===== src/rtl/memory_bist_controller_pkg.sv =====
// rtl/memory_bist_controller_pkg.sv - shared FSM state type and size defaults for the memory BIST controller
package memory_bist_controller_pkg;

  localparam int DEPTH_DEFAULT  = 32;
  localparam int ADDR_W_DEFAULT = 5;
  localparam int DATA_W_DEFAULT = 32;

  // Mismatch counter width; the counter saturates at its all-ones value.
  localparam int FAIL_COUNT_W = 7;
  localparam logic [FAIL_COUNT_W-1:0] FAIL_COUNT_MAX = '1;

  typedef enum logic [2:0] {
    IDLE,
    WRITE,
    READ,
    DRAIN,
    FINISH
  } state_t;

endpackage


===== src/rtl/bist_addr_counter.sv =====
// rtl/bist_addr_counter.sv - word address counter with clear, enable and terminal-count flag
module bist_addr_counter
  import memory_bist_controller_pkg::*;
#(
  parameter int DEPTH  = DEPTH_DEFAULT,
  parameter int ADDR_W = ADDR_W_DEFAULT
) (
  input  logic              clock,
  input  logic              reset,
  input  logic              clear,
  input  logic              enable,
  output logic [ADDR_W-1:0] count,
  output logic              terminal
);

  assign terminal = (count == ADDR_W'(DEPTH - 1));

  // Step one word per enabled cycle, wrapping to 0 after the last word.
  always_ff @(posedge clock) begin
    if (reset || clear) begin
      count <= '0;
    end else if (enable) begin
      count <= terminal ? '0 : count + ADDR_W'(1);
    end
  end

endmodule


===== src/rtl/memory_bist_controller.sv =====
// rtl/memory_bist_controller.sv - memory BIST top (write/read-compare); BIST_INVERT_PASS_EN adds an inverted second pass
module memory_bist_controller
  import memory_bist_controller_pkg::*;
#(
  parameter int DEPTH  = DEPTH_DEFAULT,
  parameter int ADDR_W = ADDR_W_DEFAULT,
  parameter int DATA_W = DATA_W_DEFAULT
) (
  input  logic                    clock,
  input  logic                    reset,
  input  logic                    start,
  input  logic [DATA_W-1:0]       pattern,
  output logic [DATA_W-1:0]       mem_data,
  output logic [ADDR_W-1:0]       mem_address,
  output logic                    mem_rE,
  output logic                    mem_wE,
  input  logic [DATA_W-1:0]       mem_dataOut,
  output logic                    busy,
  output logic                    done,
  output logic                    pass,
  output logic [ADDR_W-1:0]       fail_address,
  output logic [FAIL_COUNT_W-1:0] fail_count
);

  state_t            state;
  state_t            state_next;
  logic [ADDR_W-1:0] addr;
  logic              addr_last;
  logic              addr_clear;
  logic              addr_enable;
  logic [DATA_W-1:0] seed;
  logic              rd_valid;
  logic [ADDR_W-1:0] rd_addr;
  logic              invert;
  logic              mismatch;
  logic              start_accept;

  // Word written at address a, and expected back from it; the second pass uses the complement.
  function automatic logic [DATA_W-1:0] expected_word(input logic [DATA_W-1:0] s,
                                                      input logic [ADDR_W-1:0] a,
                                                      input logic              inv);
    logic [DATA_W-1:0] w;
    w = s ^ DATA_W'(a);
    return inv ? ~w : w;
  endfunction

  bist_addr_counter #(
    .DEPTH (DEPTH),
    .ADDR_W(ADDR_W)
  ) u_addr_counter (
    .clock   (clock),
    .reset   (reset),
    .clear   (addr_clear),
    .enable  (addr_enable),
    .count   (addr),
    .terminal(addr_last)
  );

  assign start_accept = (state == IDLE) && start;
  assign busy         = (state == WRITE) || (state == READ) || (state == DRAIN);
  assign mismatch     = rd_valid && (mem_dataOut != expected_word(seed, rd_addr, invert));

  // FSM state register.
  always_ff @(posedge clock) begin
    if (reset) begin
      state <= IDLE;
    end else begin
      state <= state_next;
    end
  end

  // Next-state and memory strobes; address and data are held at 0 outside WRITE/READ.
  always_comb begin
    state_next  = state;
    addr_clear  = 1'b0;
    addr_enable = 1'b0;
    mem_wE      = 1'b0;
    mem_rE      = 1'b0;
    mem_address = '0;
    mem_data    = '0;
    case (state)
      IDLE: begin
        if (start) begin
          state_next = WRITE;
          addr_clear = 1'b1;
        end
      end
      WRITE: begin
        addr_enable = 1'b1;
        mem_wE      = 1'b1;
        mem_address = addr;
        mem_data    = expected_word(seed, addr, invert);
        if (addr_last) state_next = READ;
      end
      READ: begin
        addr_enable = 1'b1;
        mem_rE      = 1'b1;
        mem_address = addr;
        if (addr_last) state_next = DRAIN;
      end
      DRAIN: begin
`ifdef BIST_INVERT_PASS_EN
        if (!invert) begin
          state_next = WRITE;
          addr_clear = 1'b1;
        end else begin
          state_next = FINISH;
        end
`else
        state_next = FINISH;
`endif
      end
      FINISH: state_next = IDLE;
      default: state_next = IDLE;
    endcase
  end

`ifdef BIST_INVERT_PASS_EN
  // Second-pass flag: raised when the first DRAIN completes, dropped when a new run starts.
  always_ff @(posedge clock) begin
    if (reset || start_accept) begin
      invert <= 1'b0;
    end else if (state == DRAIN) begin
      invert <= 1'b1;
    end
  end
`else
  assign invert = 1'b0;
`endif

  // One-cycle read pipeline, seed capture, mismatch accounting and result flags.
  always_ff @(posedge clock) begin
    if (reset) begin
      seed         <= '0;
      rd_valid     <= 1'b0;
      rd_addr      <= '0;
      done         <= 1'b0;
      pass         <= 1'b0;
      fail_address <= '0;
      fail_count   <= '0;
    end else begin
      rd_valid <= (state == READ);
      rd_addr  <= addr;
      if (start_accept) begin
        seed         <= pattern;
        done         <= 1'b0;
        pass         <= 1'b0;
        fail_address <= '0;
        fail_count   <= '0;
      end else begin
        if (mismatch) begin
          if (fail_count == '0) fail_address <= rd_addr;
          if (fail_count != FAIL_COUNT_MAX) fail_count <= fail_count + FAIL_COUNT_W'(1);
        end
        if (state == FINISH) begin
          done <= 1'b1;
          pass <= (fail_count == '0);
        end
      end
    end
  end

endmodule


===== config.mk =====
export PLATFORM = ihp-sg13g2
export DESIGN_NAME = memory_bist_controller
export DESIGN_NICKNAME = d
export VERILOG_FILES = /design/src/rtl/memory_bist_controller_pkg.sv /design/src/rtl/bist_addr_counter.sv /design/src/rtl/memory_bist_controller.sv
export SDC_FILE = /design/constraint.sdc
export NUM_CORES = 1
export LEC_CHECK = 0
export BUFFER_PORTS_ARGS = -buffer_cell sg13g2_buf_2
export CAP_MARGIN = 20
export CORE_ASPECT_RATIO = 0.6
export CORE_MARGIN = 18
export CORE_UTILIZATION = 56
export DETAILED_ROUTE_END_ITERATION = 16
export HOLD_SLACK_MARGIN = 0.15
export PLACE_DENSITY = 0.88
export RECOVER_POWER = 50
export SKIP_CTS_REPAIR_TIMING = 1
export SLEW_MARGIN = 20
export SYNTH_ARGS = -nofsm -noshare
export SYNTH_HDL_FRONTEND = slang
export SYNTH_SLANG_ARGS = --single-unit

===== constraint.sdc =====
create_clock -name clock -period 1.7 [get_ports clock]
set_input_delay 0.17 -clock clock [delete_from_list [all_inputs] [get_ports clock]]
set_output_delay 0.17 -clock clock [all_outputs]
set_load 0.03 [all_outputs]

Word level (Yosys, flattened, before mapping) --
Cells that the tools add are included.
Operators by class: mux-type cells 12, reduce and logical (&&, ||, !) cells 12, bitwise logic cells 2, $add $sub $neg 2, eq/ne operators 10
Operators by type and width (count):
- 32-bit by 5-bit bitwise XOR with 32-bit output | 2
- 32-bit two-way mux | 1
- 32-bit inequality test | 1
- 3-bit case mux with 4 select lines | 1
- 5-bit two-way mux | 2
- 3-bit two-way mux | 3
- 7-bit by 1-bit adder with 7-bit output (second input constant) | 1
- 7-bit logical NOT | 1
- 7-bit inequality test (second input constant) | 1
- 3-bit by 2-bit equality test with 1-bit output (second input constant) | 2
- 5-bit by 1-bit adder with 5-bit output (second input constant) | 1
- 5-bit equality test (second input constant) | 1
- 1-bit two-way mux | 5
- 2-bit by 1-bit inequality test with 1-bit output (second input constant) | 2
- 2-bit AND reduction | 2
- 2-bit OR reduction | 2
- 3-bit by 1-bit equality test with 1-bit output (second input constant) | 1
- 3-bit equality test (second input constant) | 1
- 3-bit logical NOT | 1
- 1-bit logical OR | 3
- 3-bit AND reduction | 1
- 1-bit logical AND | 2
- 2-bit inequality test (second input constant) | 1
Storage, ports and cells: output and inout bits 54, bits of input ports 67, word-level logic and storage cells 47, flip-flop bits (word level) 60

Logic depth before layout (Yosys ltp) --
Gate-level depths: netlist of the first run.
depth after elaboration 4, mapped depth 8, gate-level depth less buffers 6

Hierarchy --
A second synthesis of the first run with hierarchy kept.
Second synthesis, totals: cells, all modules 370, area total of the unflattened synthesis 6012.9 µm²
By module, submodules not included:
- memory_bist_controller | instances 1, sequential area each 2694.4 µm², cells each 344, area an instance 5555.7 µm²
- bist_addr_counter | instances 1, sequential area each 244.9 µm², cells each 26, area an instance 457.2 µm²

Worst setup path before layout of the first run --
OpenSTA, ideal clock, no wires.
path type reg2reg, start register state[0], end register u_addr_counter.count[1], library setup time 0.124 ns, period minus slack after synthesis 1.274 ns, cell stages (with the launch flop) 8, data required time 1.576 ns, arrival 1.150 ns, slack 0.426 ns, path buffers 1, cell sequence dfrbpq_1 nand2b_1 nor2_1 or2_1 buf_4 and2_1 xnor2_1 nor2_1
On the way: word-level cells in the longest chain between the ends 3, elaborated cells between the ends (all ways) 7, classes of those cells 2 x eq/ne; 2 x mux; 3 x reduce/logical
Ends and longest elaborated chain:
- start: declaration | line memory_bist_controller.sv:25 | state_t state;
- start signal: assignment | line memory_bist_controller.sv:68 | state <= state_next;
- 3-bit by 1-bit equality test with 1-bit output, or another cell as far along | line memory_bist_controller.sv:81 | case (state)
- 2-bit OR reduction (no source line) / 1-bit two-way mux (equally long branches)
- 1-bit two-way mux / 1-bit logical OR (equally long branches) | line memory_bist_controller.sv:81, bist_addr_counter.sv:20
- end signal: assignment | line bist_addr_counter.sv:23 | count <= terminal ? '0 : count + ADDR_W'(1);
- end: declaration | line bist_addr_counter.sv:12 | output logic [ADDR_W-1:0] count,
Parallel ways exist; a longest one is shown, timed or not. A chain may end at the register's enable or synchronous reset.

Final worst setup path of the first run --
start register state[0], end output mem_address[0]
On the way: word-level cells in the longest chain between the ends 3, elaborated cells between the ends (all ways) 4, classes of those cells 2 x eq/ne; 1 x mux; 1 x reduce/logical
Ends and longest elaborated chain:
- 3-bit by 1-bit equality test with 1-bit output / 3-bit by 2-bit equality test with 1-bit output (equally long branches) | line memory_bist_controller.sv:81
- 2-bit OR reduction (no source line) (*)
- 5-bit two-way mux (*) | line memory_bist_controller.sv:81
- end: declaration | line memory_bist_controller.sv:14 | output logic [ADDR_W-1:0] mem_address,
Mark *: on every way between the ends. The rest lies on a longest branch, timed or not.

==> flow_metrics.py, run 1 <==
metrics = {
    "timing": {
        "final-hold-violation-count": 0,
        "slew-limit-headroom": 0.890,
        "maxSlewViolCount": 0,
        "maxClockFrequency_mhz": 634,
        "worst_slew_pin_slew_ps": 276,
        "finClkSkew_ps": 3.70,
        "final.min_clock_period_ps": 1580,
        "final.period_utilization": 0.927,
        "fanout_violations": 1,
        "setup_viol": 0,
    },
    "synthesis": {
        "post_synth_num_cell_types": 30,
        "synth_area_um2": 5960,
        "cell_count_after_synthesis": 367,
        "yosysSeqAreaShare": 0.493,
        "ys_ff_latch": 60,
        "yosysWarnings": 1,
        "ys.flop_type": "dfrbpq_1",
        "synth.largest_area_cell": "dfrbpq_1",
        "yosys-top-cells-area": "dfrbpq_1, xnor2_1, nand2_1, and2_1, a21oi_1",
        "syn-mean-instance-area_um2": 16.3,
        "synth_top_cell_area_share": 0.493,
    },
    "grt": {
        "first_global_vias": 3134,
        "grt_remaining_overflow": 0,
        "largest_net_degree_at_the_start_of_global_routing": 17,
        "grt_usage": 0.0970,
        "grt_antenna_before_repair": 0,
        "grt_first_pass_wirelength_um": 21300,
    },
    "routing": {
        "routed-via-count": 3280,
        "antenna_left": 0,
        "drt-pass1-iter-count": 4,
        "drt-total-wl_um": 15500,
        "viasPerCell": 5.39,
        "drtIter0Drc": 148,
        "route.detailed.wl_per_inst_um": 25.6,
        "detail_route.drc_violations": 0,
    },
    "placed_design": {
        "place_area_um2": 7490,
        "final_hpwl_from_detailed_placement_um": 11400,
        "io_buffers": 120,
        "routabilityCongestion": 0.495,
    },
    "worst_hold_path": {
        "timing.hold.worst.start": "pass",
        "hold_path_class": "reg -> reg",
        "min_to": "pass",
        "worstHoldPathCells": 2,
    },
    "setup_path": {
        "critPathRequiredTime_ps": 1530,
        "reg2reg_slack_ps": 240,
        "timing.critical_path.from": "state[0]",
        "crit_family": "simple AND/OR/NAND/NOR gates",
        "critPathSlowestCell": "dfrbpq_2",
        "reg2reg_depth": 7,
        "critical_path.cell_chain": "nor2b_2 > nor2b_1 > or2_1 > buf_1 > and2_1 > buf_2",
        "timing_worst_setup_path_type": "reg -> out",
        "cp-end-kind": "output port",
        "crit_path_max_fanout": 8,
        "critical_path.max_stage_delay_ps": 230,
        "critical_path.reg2reg.startpoint": "seed[13]",
        "r2r-end": "fail_count[1]",
        "worst-endpoint-arrival_ps": 1410,
        "critPathLaunchType": "register",
        "worstPathBufferInverterCount": 2,
    },
    "floorplan": {
        "initial_utilization": 0.593,
        "floorplan.core_area_um2": 10100,
        "number_of_placed_i_o_pins": 121,
        "die-width_um": 169,
        "die-area_um2": 19600,
        "rows": 20,
        "die_h_um": 116,
        "tap-cell-count": 0,
    },
    "final_layout": {
        "fillers": 356,
        "area_growth_from_synthesis_to_final_layout_pct": 41.6,
        "total_area_of_multi_input_combinational_cells_um2": 2790,
        "layout.cell_area.non_filler_um2": 8450,
        "post_route_cells_drive_above_1_share": 0.209,
        "area.sequential_um2": 2940,
        "antenna-diode-count": 0,
        "finish.net_count": 673,
    },
    "clock_tree": {
        "htreeDepth": 4,
        "clkSlewWorstSetupHoldPaths_ps": 30,
        "tritoncts_num_sinks": 60,
        "worstSkewPairLatency_ps": 320,
        "tritoncts_clock_tree": "done",
        "cts-buffers-inserted": 17,
        "root_cell_of_the_clock_tree": "buf_4",
        "cts_max_path_buffers": 2,
    },
    "run_status": {
        "violations": "fanout limit",
        "status": "finished with violations",
    },
    "power": {
        "power_leakage_nw": 169,
        "p_total_mw": 3.46,
        "power-per-cell-area_nw_per_um2": 410,
        "vdd_drop_max_mv": 10.5,
    },
    "run": {
        "maxCapViolCount": 0,
    },
}
## cell usage after synthesis (4+ instances only)
| cell type | instances |
|---|---|
| xnor2_1 | 38 |
| inv_1 | 5 |
| nand4_1 | 8 |
| nor3_1 | 4 |
| xor2_1 | 8 |
| or3_1 | 5 |
| nor4_1 | 5 |
| mux2_1 | 6 |
| o21ai_1 | 6 |
| buf_1 | 16 |
| nor2b_1 | 6 |
| nand3_1 | 9 |
| nand2_1 | 69 |
| dfrbpq_1 | 60 |
| nor2_1 | 9 |
| and2_1 | 51 |
| a21oi_1 | 42 |
## layer usage
metal	routed length [µm]	global-route usage	vias to the layer above
Metal3	6400	0.159	116
Metal4	626	0	0
Metal2	8510	0.238	1492
Metal5	0	0	-
Metal1	-	-	1672
## worst min-delay path, stage by stage (launching register included)
cell	delay, ps
dfrbpq_1	170
nand2_1	30
a21oi_1	60
## how the worst max path moves through the flow
stage / cells after the start / end / slack [ps]
global route: 6 / mem_address[0] / -4
detailed placement: 8 / fail_count[1] / 260
CTS: 6 / mem_data[24] / -50
finish: 6 / mem_address[0] / 120
global placement: 8 / fail_count[1] / 290
floorplan: 7 / u_addr_counter.count[1] / 430
## area by class of cell
type / count / share of cell area
clock buffers: 17 / 0.0464
clock inverters: 4 / 0.00258
inverters: 5 / 0.00322
multi-input cells: 280 / 0.330
flip-flops and latches: 60 / 0.348
tie cells: 60 / 0.0516
repair buffers: 182 / 0.218
## registers in the layout, summed over array words and instances, names as in the netlist
register,count
seed,32
fail_count,7
fail_address,5
rd_addr,5
u_addr_counter.count,5
state,3
done,1
pass,1
rd_valid,1
## cell families after synthesis
logic type	share of synthesized area
buf+inv	0.0374
xor+xnor	0.112
other cells	0.00122
compound gates	0.0730
mux	0.0183
flops	0.493
simple gates	0.265
## stage by stage
step / hold WS (ps) / util / cells / worst slack [ps] / setup TNS (ps)
final: 297 / 0.840 / 608 / 124 / 0
after global routing: 325 / 0.840 / 608 / -4.29 / -4.29
after CTS: 5.18 / 0.786 / 573 / -47.6 / -326
after detailed placement: 295 / 0.745 / 552 / 258 / 0
after global placement: 284 / 0.745 / 552 / 287 / 0
after floorplan: 276 / - / 426 / 426 / 0
## cells in the final DEF (no fill, tap or decap), types with 8 or more instances in the layout
master | netlist | layout
nand4_1 | 8 | 8
inv_1 | 5 | 9
dlygate4sd3_1 | 0 | 35
nand2_1 | 69 | 69
buf_8 | 2 | 16
a21oi_1 | 42 | 42
and2_1 | 51 | 51
nand3_1 | 9 | 9
nor2_1 | 9 | 10
buf_2 | 2 | 106
dfrbpq_1 | 60 | 59
xnor2_1 | 38 | 38
buf_1 | 16 | 40
tiehi | 1 | 60
xor2_1 | 8 | 8
## where the power goes
part | switching (mW) | internal, mW
clock | 0.405 | 0.713
sequential | 0.0330 | 1.97
combinational | 0.176 | 0.167
total | 0.613 | 2.85
(Power assumes the default switching activity.)
==> run 2, diff against run 1 <==
CTS_BUF_LIST = sg13g2_buf_4 sg13g2_buf_8 sg13g2_buf_16   (was default)
clock period = 2 ns   (was 1.7 ns; I/O delays follow)
==> run 2 against run 1 <==
Effect of this change:
- the flow still finishes with violations (fanout limit)
- utilization up 6.7 points
- die area unchanged
- sequential power shrank 15%
- via count increased by 15%
- sequential cell count unchanged
- final cell count grew 3.3%
- clock-buffer cell count is the same
- setup slack worse by 100 ps
- global-route usage increased by 0.37 points
- clock skew up 2.2 ps
- first-iteration DRC count rose to 2.7 times the previous value
- worst hold slack got worse by 11 ps
- critical path type unchanged
==> flow_metrics.py, run 2 (synthesis results as in run 1) <==
metrics = {
    "run_status": {
        "status": "finished with violations",
        "violations": "fanout limit",
    },
    "final_layout": {
        "area.sequential_um2": 2940,
        "regMostFlops": "seed",
        "post_route_cells_drive_above_1_share": 0.197,
        "finish.net_count": 693,
        "biggestRegsByFlops": "seed (32), fail_count (7)",
        "instances_no_fill": 628,
        "most_common_cell_after_layout_fill_and_taps_aside": "buf_2",
        "antenna-diode-count": 0,
        "area_growth_from_synthesis_to_final_layout_pct": 53.0,
        "fillers": 268,
        "total_area_of_multi_input_combinational_cells_um2": 2800,
        "max_reg_flops": 32,
        "layout_common_cells": "buf_2, nand2_1, dfrbpq_1, tiehi, dlygate4sd3_1",
    },
    "timing": {
        "setup_viol": 0,
        "finClkSkew_ps": 5.88,
        "final.min_clock_period_ps": 1980,
        "maxClockFrequency_mhz": 505,
        "fanout_violations": 1,
        "final-hold-violation-count": 0,
        "maxSlewViolCount": 0,
        "final.period_utilization": 0.990,
        "slew-limit-headroom": 0.830,
        "worst_slew_pin_slew_ps": 426,
        "fin_ws_ps": 20.9,
    },
    "routing": {
        "detail_route.drc_violations": 0,
        "drt-total-wl_um": 18900,
        "routed-via-count": 3787,
        "viasPerCell": 6.03,
        "antenna_left": 0,
        "drtIter0Drc": 405,
        "route.detailed.wl_per_inst_um": 30.1,
        "drt-pass1-iter-count": 4,
    },
    "power": {
        "power-per-cell-area_nw_per_um2": 409,
        "power_leakage_nw": 154,
        "vdd_drop_max_mv": 4.92,
    },
    "clock_tree": {
        "tritoncts_num_sinks": 60,
        "htreeDepth": 4,
        "cts-buffers-inserted": 17,
        "worstSkewPairLatency_ps": 460,
        "tritoncts_clock_tree": "done",
        "root_cell_of_the_clock_tree": "buf_4",
        "cts_max_path_buffers": 2,
        "clkSlewWorstSetupHoldPaths_ps": 40,
    },
    "floorplan": {
        "die-width_um": 169,
        "number_of_placed_i_o_pins": 121,
        "rows": 20,
        "tap-cell-count": 0,
        "die-area_um2": 19600,
        "initial_utilization": 0.593,
        "floorplan.core_area_um2": 10100,
        "die_h_um": 116,
    },
    "setup_path": {
        "reg2reg_slack_ps": 140,
        "critical_path.reg2reg.startpoint": "state[1]",
        "timing_worst_setup_path_type": "reg -> out",
        "worst-endpoint-arrival_ps": 1780,
        "r2r-end": "seed[26]",
        "critPathRequiredTime_ps": 1800,
        "cp-end-kind": "output port",
        "critPathLaunchType": "register",
        "crit_path_max_fanout": 8,
        "reg2reg_depth": 7,
    },
    "grt": {
        "grt_remaining_overflow": 0,
        "grt_antenna_before_repair": 0,
        "largest_net_degree_at_the_start_of_global_routing": 17,
        "grt_first_pass_wirelength_um": 22100,
        "grt_usage": 0.101,
        "first_global_vias": 3275,
    },
    "placed_design": {
        "io_buffers": 120,
        "routabilityCongestion": 0.495,
        "final_hpwl_from_detailed_placement_um": 11200,
        "place_ws_ps": 504,
        "cell_count_post_placement": 551,
    },
    "worst_hold_path": {
        "timing.hold.worst.start": "pattern[28]",
        "worstHoldPathCells": 4,
        "hold_path_class": "in -> reg",
        "min_to": "seed[28]",
    },
    "run": {
        "maxCapViolCount": 0,
    },
}
==> run 2: stage by stage <==
step                       util  TNS [ps]  area [µm²]  hold slack (ps)  total power, mW
after CTS                 0.819         0        8240            -97.7             3.62
final                     0.908         0        9120              286             3.73
after global placement    0.744         0        7480              285             1.94
after detailed placement  0.744         0        7480              303             1.95
after floorplan               -         0        6390              296             1.84
after global routing      0.908     -1140        9120              263             3.81
==> run 2: how the worst max path moves through the flow <==
| stage | startpoint | endpoint | slack [ps] | cells past startpoint |
|---|---|---|---|---|
| floorplan | state[0] | u_addr_counter.count[1] | 730 | 7 |
| global placement | mem_dataOut[29] | fail_count[1] | 530 | 8 |
| detailed placement | mem_dataOut[29] | fail_count[1] | 500 | 8 |
| CTS | state[0] | mem_data[29] | 40 | 6 |
| global route | state[0] | mem_address[0] | -110 | 6 |
| finish | state[0] | mem_data[7] | 20 | 6 |
==> run 2: worst max-delay path, cell delays in order (launching register included) <==
cell,delay [ps]
dfrbpq_1,270
nor2b_2,180
nor2b_2,230
buf_1,200
buf_1,180
and2_1,140
buf_2,120
==> run 2: layer usage <==
layer   vias to the layer above  track usage  wire length (µm)
Metal4                        2     0.000917              1780
Metal3                      273        0.158              7300
Metal1                     1720            -                 -
Metal5                        -            0                49
Metal2                     1792        0.255              9770
==> run 2: layout make-up <==
cell class | instances | area share
Clock buffer | 17 | 0.0811
Multi-Input combinational cell | 280 | 0.307
Inverter | 5 | 0.00298
Tie cell | 60 | 0.0477
Timing Repair Buffer | 202 | 0.237
Sequential cell | 60 | 0.322
Clock inverter | 4 | 0.00239
==> run 2: where the power goes <==
group / internal, mW / switching (mW)
Clock: 1.23 / 0.475
Combinational: 0.163 / 0.166
Sequential: 1.67 / 0.0297
==> run 3, diff against run 2 <==
REMOVE_ABC_BUFFERS = 1   (was default)
==> run 3 against run 2 <==
Effect of this change:
- clock skew increased by 1.5 ps
- critical path type unchanged
- setup slack better by 70 ps
- via count decreased by 7.7%
- the run still ends with fanout limit unresolved
- combinational power down 5%
- final area shrank 1.7%
- sequential cell count stayed put
- non-clock buffer count decreased by 10
- maximum frequency up 3.7%
- first-iteration DRC count fell by 28%
- critical endpoint is now mem_address[0]
- utilization down 1.5 points
- register-to-register slack worse by 40 ps
==> flow_metrics.py, run 3 (synthesis results as in run 1) <==
metrics = {
    "placed_design": {
        "place_area_um2": 7470,
        "io_buffers": 120,
        "final_hpwl_from_detailed_placement_um": 11200,
        "place_ws_ps": 426,
        "routabilityCongestion": 0.542,
    },
    "floorplan": {
        "die_h_um": 116,
        "floorplan.core_area_um2": 10100,
        "tap-cell-count": 0,
        "die-width_um": 169,
        "rows": 20,
        "initial_utilization": 0.593,
        "die-area_um2": 19600,
        "number_of_placed_i_o_pins": 121,
    },
    "final_layout": {
        "total_area_of_multi_input_combinational_cells_um2": 2800,
        "antenna-diode-count": 0,
        "area_growth_from_synthesis_to_final_layout_pct": 50.4,
        "fillers": 309,
        "layout.cell_area.non_filler_um2": 8970,
        "layout_common_cells": "buf_2, nand2_1, dfrbpq_1, tiehi, and2_1",
        "area.sequential_um2": 2940,
        "regMostFlops": "seed",
        "biggestRegsByFlops": "seed (32), fail_count (7)",
        "most_common_cell_after_layout_fill_and_taps_aside": "buf_2",
        "max_reg_flops": 32,
        "finish.net_count": 683,
        "post_route_cells_drive_above_1_share": 0.202,
    },
    "grt": {
        "grt_remaining_overflow": 0,
        "grt_first_pass_wirelength_um": 22100,
        "largest_net_degree_at_the_start_of_global_routing": 17,
        "grt_antenna_before_repair": 0,
        "grt_usage": 0.100,
        "first_global_vias": 3161,
    },
    "setup_path": {
        "crit_family": "simple AND/OR/NAND/NOR gates",
        "cp-end-kind": "output port",
        "critical_path.cell_chain": "nor2b_2 > nor2b_2 > or2_1 > buf_1 > and2_1 > buf_2",
        "critPathRequiredTime_ps": 1800,
        "crit_path_frequent_cell": "nor2b_2",
        "critPathSlowestCell": "dfrbpq_1",
        "r2r-end": "seed[27]",
        "critical_path.max_stage_delay_ps": 250,
        "reg2reg_slack_ps": 100,
        "critical_path.reg2reg.startpoint": "state[1]",
        "worst-endpoint-arrival_ps": 1710,
        "critPathLaunchType": "register",
        "crit_path_max_fanout": 7,
        "timing_worst_setup_path_type": "reg -> out",
        "reg2reg_depth": 7,
        "worstPathBufferInverterCount": 2,
    },
    "run_status": {
        "status": "finished with violations",
        "violations": "fanout limit",
    },
    "routing": {
        "detail_route.drc_violations": 0,
        "antenna_left": 0,
        "drt-pass1-iter-count": 4,
        "drtIter0Drc": 290,
        "drt-total-wl_um": 16900,
        "viasPerCell": 5.65,
        "routed-via-count": 3494,
        "route.detailed.wl_per_inst_um": 27.4,
    },
    "clock_tree": {
        "worstSkewPairLatency_ps": 460,
        "root_cell_of_the_clock_tree": "buf_4",
        "htreeDepth": 4,
        "cts-buffers-inserted": 17,
        "tritoncts_clock_tree": "done",
        "tritoncts_num_sinks": 60,
        "clkSlewWorstSetupHoldPaths_ps": 30,
        "cts_max_path_buffers": 2,
    },
    "timing": {
        "setup_viol": 0,
        "maxClockFrequency_mhz": 524,
        "finClkSkew_ps": 7.35,
        "fin_ws_ps": 90.7,
        "fanout_violations": 1,
        "worst_slew_pin_slew_ps": 361,
        "final.period_utilization": 0.955,
        "maxSlewViolCount": 0,
        "final-hold-violation-count": 0,
        "fin_setup_tns_ps": 0,
        "slew-limit-headroom": 0.856,
        "final.min_clock_period_ps": 1910,
    },
    "run": {
        "maxCapViolCount": 0,
    },
    "worst_hold_path": {
        "worstHoldPathCells": 4,
        "hold_path_class": "in -> reg",
        "min_to": "seed[15]",
        "timing.hold.worst.start": "pattern[15]",
    },
    "power": {
        "p_total_mw": 3.68,
        "power-per-cell-area_nw_per_um2": 411,
        "vdd_drop_max_mv": 15.9,
        "power_leakage_nw": 155,
    },
}
-- run 3: how the worst max path moves through the flow --
stage,start,cells past startpoint,slack (ps),end
3_3_place_gp,mem_dataOut[7],8,520,fail_count[0]
5_1_grt,state[0],6,-30,mem_address[0]
2_1_floorplan,state[0],6,80,u_addr_counter.count[1]
3_5_place_dp,mem_dataOut[7],8,430,fail_count[1]
4_1_cts,state[0],6,8,mem_data[11]
6_report,state[0],6,90,mem_address[0]
-- run 3: stage by stage --
stage / util / hold slack, ps / instances
6_report: 0.892 / 291 / 618
5_1_grt: 0.892 / 275 / 618
4_1_cts: 0.819 / -106 / 571
3_5_place_dp: 0.743 / 302 / 550
3_3_place_gp: 0.743 / 283 / 550
2_1_floorplan: - / 253 / 405
-- run 3: metal layers --
layer / wire length (µm) / GRT usage / vias to the layer above
Metal1: - / - / 1696
Metal3: 6640 / 0.150 / 175
Metal2: 9190 / 0.265 / 1621
Metal4: 1050 / 0.000229 / 2
Metal5: 29 / 0 / -
-- run 3: area by class of cell --
cell class                 instances  share of cell area
clock buffer                      17              0.0825
timing repair buffer             192               0.224
inverter                           5             0.00303
multi-input combinational        280               0.312
clock inverter                     4             0.00243
tie                               60              0.0485
sequential                        60               0.328
-- run 3: report_power, final --
group,switching (mW),internal [mW]
Combinational,0.157,0.154
Sequential,0.0265,1.67
Clock,0.451,1.23
-- run 3: tightest hold or removal path: stages --
cell           delay [ps]
dlygate4sd3_1         360
buf_2                  80
nand2_1                30
a21oi_1                50
